--- src/rtl/stack_lifo_pkg.sv ---
// Shared types for the operand stack: the per-cycle operation decode used by
// the top level to steer pointer and write-enable updates.
package stack_lifo_pkg;

  typedef enum logic [1:0] {
    OP_IDLE,
    OP_PUSH,
    OP_POP,
    OP_REPLACE
  } stack_op_e;

  // Push+pop on a non-empty stack swaps the top word, even when full; push+pop
  // on an empty stack degrades to a plain push. Everything illegal is dropped.
  function automatic stack_op_e decode_op(input logic push, input logic pop,
                                          input logic full, input logic empty);
    if (push && pop && !empty) return OP_REPLACE;
    if (push && !full)         return OP_PUSH;
    if (pop && !push && !empty) return OP_POP;
    return OP_IDLE;
  endfunction

endpackage

--- src/rtl/stack_lifo_register.sv ---
// WIDTH-bit storage register with load enable and asynchronous active-low
// clear; used for every stack slot and for the read-data register.
module register #(
  parameter int WIDTH = 8
) (
  input  logic             clk,
  input  logic             rst,
  input  logic             en,
  input  logic [WIDTH-1:0] d,
  output logic [WIDTH-1:0] q
);

  // NOTE: storage words are cleared by reset too, so a fresh stack never holds
  // stale data from before the reset; sequential state uses <= only.
  always_ff @(posedge clk or negedge rst) begin
    if (!rst) begin
      q <= '0;
    end else if (en) begin
      q <= d;
    end
  end

endmodule

--- src/rtl/stack_lifo.sv ---
// LIFO operand stack: DEPTH slots of WIDTH bits, occupancy pointer, full/empty
// flags and a registered read port loaded only by accepted pops.
module stack_lifo
  import stack_lifo_pkg::*;
#(
  parameter int WIDTH = 8,
  parameter int DEPTH = 3
) (
  input  logic             clk,
  input  logic             rst,
  input  logic             push,
  input  logic             pop,
  input  logic [WIDTH-1:0] data_in,
  output logic [WIDTH-1:0] data_out,
  output logic             full,
  output logic             empty,
  output logic [DEPTH-1:0] pointer
);

  localparam int PTR_W = DEPTH;

  if ((WIDTH % 4) != 0 || DEPTH < 2) begin : g_bad_param
    $error("stack_lifo: WIDTH must be a multiple of 4 and DEPTH >= 2");
  end

  logic [PTR_W-1:0] r_pointer;
  logic [WIDTH-1:0] w_mem [DEPTH];
  logic [WIDTH-1:0] w_top;
  logic [DEPTH-1:0] w_wr_en;
  logic             w_rd_en;
  stack_op_e        w_op;

  assign full    = (r_pointer == PTR_W'(DEPTH));
  assign empty   = (r_pointer == '0);
  assign pointer = r_pointer;

  assign w_op    = decode_op(push, pop, full, empty);
  assign w_rd_en = (w_op == OP_POP) || (w_op == OP_REPLACE);

  // NOTE: every always_comb output gets a default first so no latch is inferred.
  always_comb begin
    w_wr_en = '0;
    for (int i = 0; i < DEPTH; i++) begin
      case (w_op)
        OP_PUSH:    w_wr_en[i] = (r_pointer == PTR_W'(i));
        OP_REPLACE: w_wr_en[i] = (r_pointer == PTR_W'(i + 1));
        default:    w_wr_en[i] = 1'b0;
      endcase
    end
  end

  // Top-of-stack select compares against pointer-1 without ever forming an
  // out-of-range index when the stack is empty.
  always_comb begin
    w_top = '0;
    for (int i = 0; i < DEPTH; i++) begin
      if (r_pointer == PTR_W'(i + 1)) w_top = w_mem[i];
    end
  end

  always_ff @(posedge clk or negedge rst) begin
    if (!rst) begin
      r_pointer <= '0;
    end else begin
      case (w_op)
        OP_PUSH: r_pointer <= r_pointer + PTR_W'(1);
        OP_POP:  r_pointer <= r_pointer - PTR_W'(1);
        default: r_pointer <= r_pointer;
      endcase
    end
  end

  for (genvar g = 0; g < DEPTH; g++) begin : g_mem
    register #(.WIDTH(WIDTH)) u_slot (
      .clk (clk),
      .rst (rst),
      .en  (w_wr_en[g]),
      .d   (data_in),
      .q   (w_mem[g])
    );
  end

  register #(.WIDTH(WIDTH)) u_data_out (
    .clk (clk),
    .rst (rst),
    .en  (w_rd_en),
    .d   (w_top),
    .q   (data_out)
  );

endmodule

--- config.mk ---
export PLATFORM = asap7
export DESIGN_NAME = stack_lifo
export DESIGN_NICKNAME = d
export VERILOG_FILES = /design/src/rtl/stack_lifo_pkg.sv /design/src/rtl/stack_lifo_register.sv /design/src/rtl/stack_lifo.sv
export SDC_FILE = /design/constraint.sdc
export NUM_CORES = 1
export LEC_CHECK = 0
export ABC_AREA = 1
export BUFFER_PORTS_ARGS = -buffer_cell BUFx2_ASAP7_75t_R
export CELL_PAD_IN_SITES_DETAIL_PLACEMENT = 1
export CELL_PAD_IN_SITES_GLOBAL_PLACEMENT = 1
export CORE_MARGIN = 1
export CORE_UTILIZATION = 48
export CORNER = BC
export CTS_BUF_LIST = BUFx8_ASAP7_75t_R
export DETAILED_ROUTE_END_ITERATION = 12
export PLACE_DENSITY = 0.89
export SYNTH_ARGS = -nofsm -noshare
export SYNTH_HDL_FRONTEND = slang
export SYNTH_SLANG_ARGS = --single-unit
--- constraint.sdc ---
# times in ps, capacitances in fF
create_clock -name clk -period 252 [get_ports clk]
set_input_delay 50.4 -clock clk [delete_from_list [all_inputs] [get_ports clk]]
set_output_delay 50.4 -clock clk [all_outputs]
set_load 5 [all_outputs]
* Word level (Yosys, flattened, before mapping)
Cells that the tools add are included.
Word-level totals: bits of input ports 12, logic and storage cells 43, register bits 35
Operators by class: eq/ne operators 6, multiplexer cells 19, reductions and logical operators 11, $add $sub $neg 2
Operator list (number):
- 2-to-1 mux 8 bit | 3
- 2-to-1 mux 2 bit | 6
- equality test 3 x 2 -> 1 bit (second input constant) | 2
- 2-to-1 mux 1 bit | 6
- one-hot mux 1 bit (2 select lines) | 3
- one-hot mux 3 bit (2 select lines) | 1
- logical AND 1 bit | 5
- equality test 2 bit (second input constant) | 2
- adder 3 x 1 -> 3 bit (second input constant) | 1
- equality test 3 x 1 -> 1 bit (second input constant) | 1
- zero test 1 bit | 3
- zero test 3 bit | 1
- subtractor 3 x 1 -> 3 bit (second input constant) | 1
- equality test 2 x 1 -> 1 bit (second input constant) | 1
- nonzero test 2 bit | 1
- logical OR 1 bit | 1

* Logic depth before layout (Yosys ltp)
Gate-level depths: netlist (run 1).
depth after elaboration 12, gate-level depth with buffers 8

* By module
A second synthesis (run 1) with hierarchy kept.
Unflattened totals: cells, all modules 209, area, all modules 30.574 um2
Modules (own cells, without submodules):
- register | instances 4, cells each 35, area each 5.584 um2, seq. area each 3.033 um2
- stack_lifo | instances 1, cells each 69, area each 8.238 um2, seq. area each 1.137 um2

* Least setup slack after synthesis (run 1)
OpenSTA, ideal clock, no wires.
path type flip-flop to flip-flop, from register r_pointer[1], in the netlist pointer[1], to register u_data_out.q[7], path slack 58.5 ps, arrival time 178.8 ps, stages on the path, launching flop included 7, period minus slack after synthesis 193.5 ps, setup time 14.6 ps, cell sequence DFFASRHQNx1 -> INVx2 -> OAI21x1 -> BUFx3 -> BUFx3 -> AO21x1 -> OA21x2
On the way: word-level cells in the longest chain between the ends 11, elaborated cells on any way between the ends 26, classes of those cells eq/ne: 5; mux: 14; reduce/logical: 7
RTL lines:
- start: declaration | line stack_lifo.sv:26 | logic [PTR_W-1:0] r_pointer;
- start signal: assignment | line stack_lifo.sv:66 | OP_PUSH: r_pointer <= r_pointer + PTR_W'(1);
- start signal: assignment | line stack_lifo.sv:67 | OP_POP: r_pointer <= r_pointer - PTR_W'(1);
- start signal: assignment | line stack_lifo.sv:68 | default: r_pointer <= r_pointer;
- zero test 3 bit | line stack_lifo.sv:34 | assign empty = (r_pointer == '0);
- zero test 1 bit | line stack_lifo_pkg.sv:16, stack_lifo_pkg.sv:18
- logical AND 1 bit | line stack_lifo_pkg.sv:18 | if (pop && !push && !empty) return OP_POP;
- 2-to-1 mux 1 bit (2 in series) | line stack_lifo_pkg.sv:18
- 2-to-1 mux 1 bit | line stack_lifo_pkg.sv:17 | if (push && !full) return OP_PUSH;
- 2-to-1 mux 2 bit | line stack_lifo_pkg.sv:19 | return OP_IDLE;
- 2-to-1 mux 2 bit | line stack_lifo_pkg.sv:18
- 2-to-1 mux 2 bit | line stack_lifo_pkg.sv:17
- equality test 2 bit | line stack_lifo.sv:38 | assign w_rd_en = (w_op == OP_POP) || (w_op == OP_REPLACE);
- logical OR 1 bit | line stack_lifo.sv:38
- end signal: assignment | line stack_lifo_register.sv:17 | q <= '0;
- end signal: assignment | line stack_lifo_register.sv:19 | q <= d;
- end: declaration | line stack_lifo_register.sv:10 | output logic [WIDTH-1:0] q
Several ways; a longest one is shown, not always the timed one. The select of a mux whose other input is x is not followed. A chain may end at the register's enable or synchronous reset.

* Worst setup path after layout (run 1)
from register r_pointer[2], in the netlist pointer[2], to register g_mem[1].u_slot.q[0]
On the way: word-level cells in the longest chain between the ends 11, elaborated cells on any way between the ends 23, classes of those cells eq/ne: 5; mux: 12; reduce/logical: 6
RTL lines:
- zero test 3 bit | line stack_lifo.sv:34
- zero test 1 bit | line stack_lifo_pkg.sv:16, stack_lifo_pkg.sv:18
- logical AND 1 bit | line stack_lifo_pkg.sv:18
- 2-to-1 mux 1 bit (2 in series) | line stack_lifo_pkg.sv:18
- 2-to-1 mux 1 bit | line stack_lifo_pkg.sv:17
- 2-to-1 mux 2 bit | line stack_lifo_pkg.sv:19
- 2-to-1 mux 2 bit | line stack_lifo_pkg.sv:18
- 2-to-1 mux 2 bit | line stack_lifo_pkg.sv:17
- equality test 2 bit or equality test 2 x 1 -> 1 bit (tied branches) | line stack_lifo.sv:44 | case (w_op)
- one-hot mux 1 bit (2 select lines) * | line stack_lifo.sv:44
- end signal: assignment | line stack_lifo_register.sv:17
- end signal: assignment | line stack_lifo_register.sv:19
- end: declaration | line stack_lifo_register.sv:10
Mark *: on every way between the ends. The rest lies on a longest branch, timed or not. The select of a mux whose other input is x is not followed.

==> impl_metrics.py, run 1 <==
metrics = {
    "outcome": {
        "status": "finished, final reports clean",
    },
    "clock_network": {
        "cts_tree": "done",
        "clock_sinks": 35,
        "clock_latency_ps": 36,
        "postCtsSetupRepairBufs": 0,
        "cts_buffers": 5,
        "path_clk_slew_ps": 12,
        "htreeDepth": 2,
        "cts_resized": 0,
        "clockBufferDepth": 2,
        "cts_hold_buf": 0,
        "cts_root_buf": "BUFx8",
    },
    "floorplanning": {
        "initial_core_util_pct": 49.3,
        "io_pins": 25,
        "die_area_um2": 94.3,
        "num_rows": 28,
        "dieWidth_um": 9.71,
        "dieHeight_um": 9.71,
        "core_area_um2": 58.0,
    },
    "worst_setup_path": {
        "crit_end": "g_mem[1].u_slot.q[0]",
        "slowest_stage": "DFFASRHQNx1",
        "startpoint": "pointer[2]",
        "arrival_ps": 259,
        "path_max_fanout": 11,
        "crit_chain": "NAND2x1 > NOR2x1 > NAND2x2 > OAI21x1 > NOR2x1 > NOR2x1",
        "rr_endpoint": "g_mem[1].u_slot.q[0]",
        "critical_path.max_stage_delay_ps": 64,
        "path_depth": 6,
        "crit_path_start_kind": "register",
        "rr_worst_depth": 6,
        "cpMostUsedCell": "NOR2x1",
        "worst-path-buf-inv": 0,
        "cp_top_family": "simple AND/OR/NAND/NOR gates",
        "r2r_start": "pointer[2]",
        "cp.required_ps": 283,
        "cp-end-kind": "register",
        "critPathKind": "reg2reg",
        "r2r_slack_ps": 24,
    },
    "synthesis": {
        "syn_inst": 208,
        "synth_top_cell_by_area": "DFFASRHQNx1",
        "synthTopCellsByArea": "DFFASRHQNx1, NOR2x1, AOI21x1",
        "syn_avg_cell_area_um2": 0.137,
        "synth-xor-area-share_pct": 0.562,
        "synth_comb_area_leader": "simple AND/OR/NAND/NOR gates",
        "yosys.area_share.simple_pct": 22.5,
        "synth_cell_types": 23,
        "ys_seq_area_share_pct": 46.5,
        "yosys_warnings": 1,
        "ys_seq_elements": 35,
        "synth_area_um2": 28.6,
        "synth_top_area_share_pct": 46.5,
        "synth_compound_area_share_pct": 21.4,
        "synthAdderAreaFrac_pct": 0,
    },
    "sta": {
        "maxSlewHeadroom_pct": 63.5,
        "fmax_ghz": 4.39,
        "hold_viol_final": 0,
        "period_share_pct": 90.4,
        "worst_pin_slew_ps": 117,
        "slew_viol_final": 0,
        "finClkSkew_ps": 1.80,
        "tns_ps": 0,
        "setup_viol": 0,
        "period_minus_slack_ps": 228,
        "rsz0062_at_grt": "false",
    },
    "grt": {
        "grt_pass1_wl_um": 842,
        "grt_start_max_net_pins": 36,
        "grt_pass1_vias": 1701,
        "gr-total-overflow": 0,
        "grt.total_usage_pct": 6.95,
    },
    "finish": {
        "drive_gt1_share_pct": 18.3,
        "seqCellArea_um2": 13.3,
        "multiInputGateArea_um2": 12.7,
        "final_util_pct": 58.6,
        "nets": 279,
        "diodes": 0,
        "area_growth_pct": 18.8,
        "nFillCells": 443,
    },
    "detailed_routing": {
        "ant_nets": 0,
        "drtIter0Drc": 25,
        "routed_wl_um": 506,
        "wl_per_cell_um": 1.56,
        "vias_per_cell": 5.80,
        "vias": 1878,
        "drcViolationCount": 0,
        "first_pass_iters": 2,
    },
    "place": {
        "dp_hpwl_um": 392,
        "portBuffers": 24,
        "routabilityCongestion": 0.518,
    },
    "power": {
        "p_leak_nw": 14.8,
        "peakVddDrop_mv": 6.27,
        "power.density_mw_per_mm2": 37500,
    },
    "run": {
        "drv_cap": 0,
    },
    "min_path": {
        "hold_class": "in2reg",
    },
}
## cells in the final DEF (no fill, tap or decap)
cell         netlist  layout
AND2x2             2       2
AND2x4             1       1
AND3x1             1       1
AO21x1            16      16
AO22x1             8       8
AOI211x1           1       1
AOI21x1           17      17
BUFx2              2      24
BUFx3              3       1
BUFx8              1       7
DFFASRHQNx1       35      35
INVx1             38      39
INVx2              1       1
NAND2x1           13      13
NAND2x2            2       2
NAND3x1            2       2
NOR2x1            47      47
NOR2x2             1       1
OA21x2             9       9
OAI21x1            5       5
TIEHIx1            1      35
XOR2x2             1       1
## worst min path at each step
stage / from / end / slack (ps) / depth (start not counted)
after floorplan: rst / g_mem[0].u_slot.q[0] / 33 / 0
after global placement: g_mem[2].u_slot.q[5] / g_mem[2].u_slot.q[5] / 47 / 3
after detailed placement: g_mem[2].u_slot.q[4] / g_mem[2].u_slot.q[4] / 48 / 3
after CTS: data_in[2] / g_mem[1].u_slot.q[2] / 31 / 3
after global routing: data_in[2] / g_mem[1].u_slot.q[2] / 30 / 3
final: data_in[2] / g_mem[1].u_slot.q[2] / 31 / 3
## metal layers
| metal | part of all wire, % | wire (um) | track usage [%] |
|---|---|---|---|
| M2 | 41 | 207 | 16.5 |
| M3 | 47 | 239 | 12.8 |
| M4 | 7.3 | 37 | 2.07 |
| M5 | 4.2 | 21 | 2.81 |
| M6 | 0 | 0 | 0 |
| M7 | 0 | 0 | 0 |
## synth_stat cells
library cell and number:
NOR2x1 47, INVx1 38, DFFASRHQNx1 35, AOI21x1 17, AO21x1 16, NAND2x1 13
OA21x2 9, AO22x1 8, OAI21x1 5, BUFx3 3, AND2x2 2, BUFx2 2
NAND2x2 2, NAND3x1 2, AND2x4 1, AND3x1 1, AOI211x1 1, BUFx12f 1
BUFx8 1, INVx2 1, NOR2x2 1, TIEHIx1 1, XOR2x2 1
## flip-flops by register name, summed over array words and instances (netlist names)
register,cells
pointer,3
u_data_out.q,8
g_mem.u_slot.q,24
## area by class of cell
cell class / instances / area share [%]
repair buffers: 25 / 5.41
inverters: 39 / 5.07
clock buffers: 7 / 3.61
tie cells: 35 / 4.51
flip-flops and latches: 35 / 39.1
clock inverters: 1 / 0.129
well taps: 56 / 4.81
multi-input cells: 126 / 37.4
## logic make-up (layout without fill, tap and decap cells)
family                    count (synthesis)  in the layout
other                                     1             35
AOI/OAI and AO/OA                        56             56
DFF                                      35             35
buffers and inverters                    46             72
xor gates and xnor gates                  1              1
and+or+nand+nor                          69             69
## power by group
group,internal [mW],switching (mW)
Clock,0.126,0.0725
Sequential,0.372,0.0664
Combinational,0.255,0.382
Total,0.753,0.521
## worst register-to-register path: cells and delay by family, from the launching register on
kind	cells	stage delay, ps
DFF	1	64
and+or+nand+nor	5	121
AOI/OAI and AO/OA	1	39
## stage by stage
| stage | setup WS [ps] | power (mW) | hold WS (ps) | area, um^2 | instances |
|---|---|---|---|---|---|
| 2_1_floorplan | 58.5 | 1.01 | 33.5 | 30.0 | 242 |
| 3_3_place_gp | 31.8 | 1.07 | 47.4 | 32.7 | 316 |
| 3_5_place_dp | 26.4 | 1.08 | 47.8 | 32.7 | 316 |
| 4_1_cts | 24.1 | 1.28 | 31.2 | 33.9 | 324 |
| 5_1_grt | 15.1 | 1.32 | 30.3 | 33.9 | 324 |
| 6_report | 24.2 | 1.27 | 30.9 | 33.9 | 324 |
Note: power is estimated with default switching activity, not from simulation.
==> inputs of run 2 (changes only) <==
- ABC_AREA: 1 -> default
- CORE_UTILIZATION: 48 -> 49
==> run 2 against run 1 <==
Design area decreased by 0.56%. Non-clock buffer count increased by 6. Cell count decreased by 6.5%. Core utilization increased by 0.086 points. Worst setup slack improved by 12 ps. Critical path depth decreased by 3. Die area decreased by 0.45%. Hold slack got worse by 0.17 ps. Sequential share of layout area increased by 0.22 points. Total power decreased by 2.8%.
==> impl_metrics.py, run 2 <==
metrics = {
    "outcome": {
        "status": "finished, final reports clean",
    },
    "clock_network": {
        "cts_tree": "done",
        "path_clk_slew_ps": 12,
        "htreeDepth": 2,
        "cts_buffers": 5,
        "postCtsSetupRepairBufs": 0,
        "clock_sinks": 35,
        "cts_resized": 0,
        "clock_latency_ps": 36,
        "cts_hold_buf": 0,
        "clockBufferDepth": 2,
        "cts_root_buf": "BUFx8",
    },
    "finish": {
        "nets": 258,
        "largest_reg_flops": 24,
        "diodes": 0,
        "drive_gt1_share_pct": 35.6,
        "layout.cells.non_filler": 303,
        "nFillCells": 412,
        "seqCellArea_um2": 13.3,
        "multiInputGateArea_um2": 12.7,
        "mostFrequentLayoutCells": "DFFASRHQNx1, TIEHIx1, BUFx2, OA21x2, INVx1",
        "area_growth_pct": 16.4,
        "fin_area_um2": 33.8,
        "largest_register": "g_mem.u_slot.q",
    },
    "worst_setup_path": {
        "critPathKind": "reg2out",
        "path_max_fanout": 9,
        "arrival_ps": 165,
        "crit_path_start_kind": "register",
        "cp.required_ps": 202,
        "cp_top_family": "flip-flops",
        "critical_path.max_stage_delay_ps": 58,
        "worst-path-buf-inv": 2,
        "cp-end-kind": "output pin",
        "crit_chain": "INVx2 > AND3x1 > BUFx2",
        "slowest_stage": "DFFASRHQNx1",
        "r2r_slack_ps": 58,
    },
    "synthesis": {
        "synth_most_common_cell": "DFFASRHQNx1",
        "synth_top_area_share_pct": 45.8,
        "synth_comb_area_leader": "compound AO/OA/AOI/OAI gates",
        "yosys_warnings": 1,
        "synth-xor-area-share_pct": 0.604,
        "ys_seq_elements": 35,
        "synthAdderAreaFrac_pct": 0,
        "synth_flop_cell": "DFFASRHQNx1",
        "synth_area_um2": 29.0,
        "netlist_top_cells_count": "DFFASRHQNx1, OA21x2, INVx1, AO21x1, NOR2x1",
        "synth_cell_types": 28,
        "syn_inst": 189,
        "ys_async_sr_fraction_pct": 100,
        "synth_top_cell_by_area": "DFFASRHQNx1",
        "yosys.area_share.simple_pct": 16.8,
        "syn_avg_cell_area_um2": 0.153,
        "synthTopCellsByArea": "DFFASRHQNx1, OA21x2, AO211x2",
        "synth_compound_area_share_pct": 26.4,
        "ys_seq_area_share_pct": 45.8,
    },
    "sta": {
        "fmax_ghz": 4.63,
        "worst_pin_slew_ps": 116,
        "maxSlewHeadroom_pct": 63.8,
        "rsz0062_at_grt": "false",
        "tns_ps": 0,
        "finClkSkew_ps": 1.76,
        "setup_viol": 0,
        "worst_slack_ps": 36.1,
        "period_share_pct": 85.7,
        "hold_viol_final": 0,
        "slew_viol_final": 0,
        "period_minus_slack_ps": 216,
    },
    "place": {
        "preCtsSetupSlack_ps": 62.5,
        "routabilityCongestion": 0.550,
        "portBuffers": 24,
        "dp_cells": 295,
        "place_area_um2": 32.6,
        "dp_hpwl_um": 380,
    },
    "grt": {
        "gr-max-usage-layer": "M2",
        "use_m3_pct": 13.5,
        "grt_pass1_wl_um": 868,
        "grt_pass1_vias": 1763,
        "use_m2_pct": 16.5,
        "use_m4_pct": 2.32,
        "grt.total_usage_pct": 7.14,
        "gr-total-overflow": 0,
        "grt_start_max_net_pins": 36,
    },
    "power": {
        "power_mw": 1.24,
        "p_leak_nw": 15.3,
        "peakVddDrop_mv": 5.28,
        "power.density_mw_per_mm2": 36700,
    },
    "detailed_routing": {
        "routed_wl_um": 515,
        "first_pass_iters": 3,
        "vias": 1879,
        "ant_nets": 0,
        "drtIter0Drc": 36,
        "drcViolationCount": 0,
        "wl_per_cell_um": 1.70,
        "vias_per_cell": 6.20,
    },
    "floorplanning": {
        "dieHeight_um": 9.69,
        "num_rows": 28,
        "dieWidth_um": 9.69,
        "io_pins": 25,
        "die_area_um2": 93.9,
        "initial_core_util_pct": 50.4,
        "core_area_um2": 57.6,
    },
    "min_path": {
        "hold_class": "in2reg",
    },
    "run": {
        "drv_cap": 0,
    },
}
## run 2: changes by cell type in the layout (fill, tap and decap cells not counted), sizes merged, moves of 6 or more
| cell | change |
|---|---|
| NOR2 | -35 |
| AOI21 | -14 |
| INV | -14 |
| OA21 | +13 |
| OR3 | +11 |
| AO211 | +8 |
| AO22 | -8 |
| AND2 | +7 |
| OAI22 | +6 |
## run 2: area by class of cell
type | count | area share (%)
clock buffers | 6 | 3.11
clock inverters | 2 | 0.389
inverters | 24 | 3.24
multi-input cells | 114 | 37.6
flip-flops and latches | 35 | 39.3
well taps | 56 | 4.84
tie cells | 35 | 4.54
repair buffers | 31 | 7.00
## run 2: kinds of logic (layout without fill, tap and decap cells)
logic type | after synthesis | count (layout)
and+or+nand+nor | 51 | 51
DFF | 35 | 35
buffers and inverters | 39 | 63
other | 1 | 35
AOI/OAI and AO/OA | 62 | 62
xor gates and xnor gates | 1 | 1
## run 2: routing by layer
metal	vias up	routed length [um]
M5	0	16
M4	15	38
M2	1076	214
M3	80	246
M6	0	0
M1	708	-
M7	-	0
## run 2: final timing paths
check | start | end | cells after the start
min | data_in[5] | g_mem[0].u_slot.q[5] | 2
min reg2reg | u_data_out.q[2] | u_data_out.q[2] | 1
max in group asynchronous | rst | g_mem[2].u_slot.q[2] | 1
max | pointer[0] | full | 3
min in group asynchronous | rst | u_data_out.q[6] | 1
max reg2reg | pointer[0] | g_mem[2].u_slot.q[3] | 6
## run 2: through the flow
| stage | utilization [%] | hold slack (ps) |
|---|---|---|
| floorplan | - | 33.5 |
| global placement | 56.6 | 38.5 |
| detailed placement | 56.6 | 38.8 |
| CTS | 58.6 | 30.1 |
| global route | 58.6 | 29.9 |
| finish | 58.6 | 30.7 |
## run 2: power breakdown
group	internal (mW)	leakage, nW	switching, mW	total, mW
clock	0.111	0.995	0.0756	0.186
combinational	0.308	10.2	0.316	0.625
sequential	0.353	4.13	0.0744	0.427
==> inputs of run 3 (changes only) <==
- CORE_ASPECT_RATIO: default -> 1.4
==> run 3 against run 2 <==
Global-route usage is 0.27 points higher. Cell count increased by 3.0%. Critical path depth stayed put. Die area increased by 0.46%. Combinational power decreased by 2%. Clock skew is 0.060 ps lower. Largest cell class unchanged. Fmax decreased by 6.3%. Hold slack worse by 0.80 ps.
==> impl_metrics.py, run 3 (synthesized netlist as in run 2, its figures left out) <==
metrics = {
    "finish": {
        "nets": 257,
        "largest_reg_flops": 24,
        "drive_gt1_share_pct": 35.4,
        "layout.cells.non_filler": 312,
        "multiInputGateArea_um2": 12.7,
        "nFillCells": 407,
        "area_growth_pct": 17.1,
        "final_util_pct": 59.3,
        "diodes": 0,
        "mostFrequentLayoutCells": "DFFASRHQNx1, TIEHIx1, BUFx2, OA21x2, INVx1",
        "seqCellArea_um2": 13.3,
        "largest_register": "g_mem.u_slot.q",
    },
    "sta": {
        "worst_slack_ps": 21.7,
        "period_share_pct": 91.4,
        "period_minus_slack_ps": 230,
        "fmax_ghz": 4.34,
        "maxSlewHeadroom_pct": 62.4,
        "hold_viol_final": 0,
        "slew_viol_final": 0,
        "rsz0062_at_grt": "false",
        "worst_pin_slew_ps": 120,
        "setup_viol": 0,
        "tns_ps": 0,
        "finClkSkew_ps": 1.70,
    },
    "detailed_routing": {
        "drcViolationCount": 0,
        "vias": 1833,
        "vias_per_cell": 5.88,
        "ant_nets": 0,
        "drtIter0Drc": 43,
        "routed_wl_um": 503,
        "first_pass_iters": 4,
        "wl_per_cell_um": 1.61,
    },
    "clock_network": {
        "cts_hold_buf": 0,
        "cts_resized": 0,
        "cts_tree": "done",
        "clock_sinks": 35,
        "cts_root_buf": "BUFx8",
        "clock_latency_ps": 36,
        "clockBufferDepth": 2,
        "path_clk_slew_ps": 12,
        "htreeDepth": 2,
        "cts_buffers": 5,
        "postCtsSetupRepairBufs": 0,
    },
    "place": {
        "dp_hpwl_um": 383,
        "portBuffers": 24,
        "routabilityCongestion": 0.531,
        "dp_cells": 304,
        "preCtsSetupSlack_ps": 49.8,
    },
    "floorplanning": {
        "initial_core_util_pct": 50.6,
        "io_pins": 25,
        "num_rows": 33,
        "dieHeight_um": 11.1,
        "core_area_um2": 57.3,
        "dieWidth_um": 8.50,
        "die_area_um2": 94.4,
    },
    "grt": {
        "grt_pass1_wl_um": 867,
        "grt_pass1_vias": 1856,
        "grt.total_usage_pct": 7.41,
        "gr-total-overflow": 0,
        "grt_start_max_net_pins": 36,
    },
    "worst_setup_path": {
        "critPathKind": "reg2out",
        "cp.required_ps": 202,
        "path_max_fanout": 13,
        "crit_path_start_kind": "register",
        "arrival_ps": 180,
        "slowest_stage": "DFFASRHQNx1",
        "critical_path.max_stage_delay_ps": 61,
        "crit_chain": "INVx2 > AND3x1 > BUFx2",
        "cp-end-kind": "output pin",
    },
    "outcome": {
        "status": "finished, final reports clean",
    },
    "min_path": {
        "hold_class": "in2reg",
    },
    "power": {
        "peakVddDrop_mv": 6.00,
        "power.density_mw_per_mm2": 36200,
        "p_leak_nw": 15.3,
    },
    "run": {
        "drv_cap": 0,
    },
}
[run 3: cell types whose count changed in the layout (fill, tap and decap cells not counted)]
cell	before	now
INVx5	0	1
BUFx8	6	5
BUFx6f	0	1
BUFx3	7	5
[run 3: per-stage QoR]
step | area [um^2] | hold WS [ps] | power, mW
finish | 33.9 | 29.9 | 1.23
global placement | 32.8 | 38.5 | 1.05
floorplan | 30.5 | 33.5 | 0.989
global route | 33.9 | 30.4 | 1.27
detailed placement | 32.8 | 38.6 | 1.06
CTS | 33.9 | 29.9 | 1.23
[run 3: per-layer routing]
layer / global-route usage, % / wire length [um] / vias up
M1: - / - / 707
M2: 15.3 / 178 / 1022
M3: 16.1 / 274 / 89
M4: 1.69 / 31 / 15
M5: 2.90 / 18 / 0
M6: 0 / 0 / 0
M7: 0 / 0 / -
[run 3: final timing paths]
kind,start,cells after the start,slack (ps),endpoint
worst max register to register,pointer[0],4,49,g_mem[1].u_slot.q[1]
worst max-delay path,pointer[1],3,22,full
worst min-delay path,data_in[2],2,30,g_mem[0].u_slot.q[2]
max in group asynchronous,rst,1,194,u_data_out.q[7]
min in group asynchronous,rst,1,30,u_data_out.q[5]
worst min register to register,u_data_out.q[4],1,39,u_data_out.q[4]
[run 3: layout make-up]
class                   count  area share [%]
clock buffers               5            2.58
clock inverters             3           0.687
tie cells                  35            4.51
multi-input cells         114            37.4
well taps                  66            5.67
flip-flops and latches     35            39.1
inverters                  24            3.22
repair buffers             30            6.87
[run 3: worst max-delay path: cells and delay by family (launching register included)]
kind	cells	cell delay, ps
flops	1	61
buf+inv	2	55
simple gates	1	26
[run 3: power breakdown]
part           internal [mW]  switching [mW]  total, mW  leakage [nW]
clock network         0.0962          0.0812      0.177         0.924
logic                  0.309           0.306      0.615          10.2
registers              0.353          0.0842      0.437          4.13
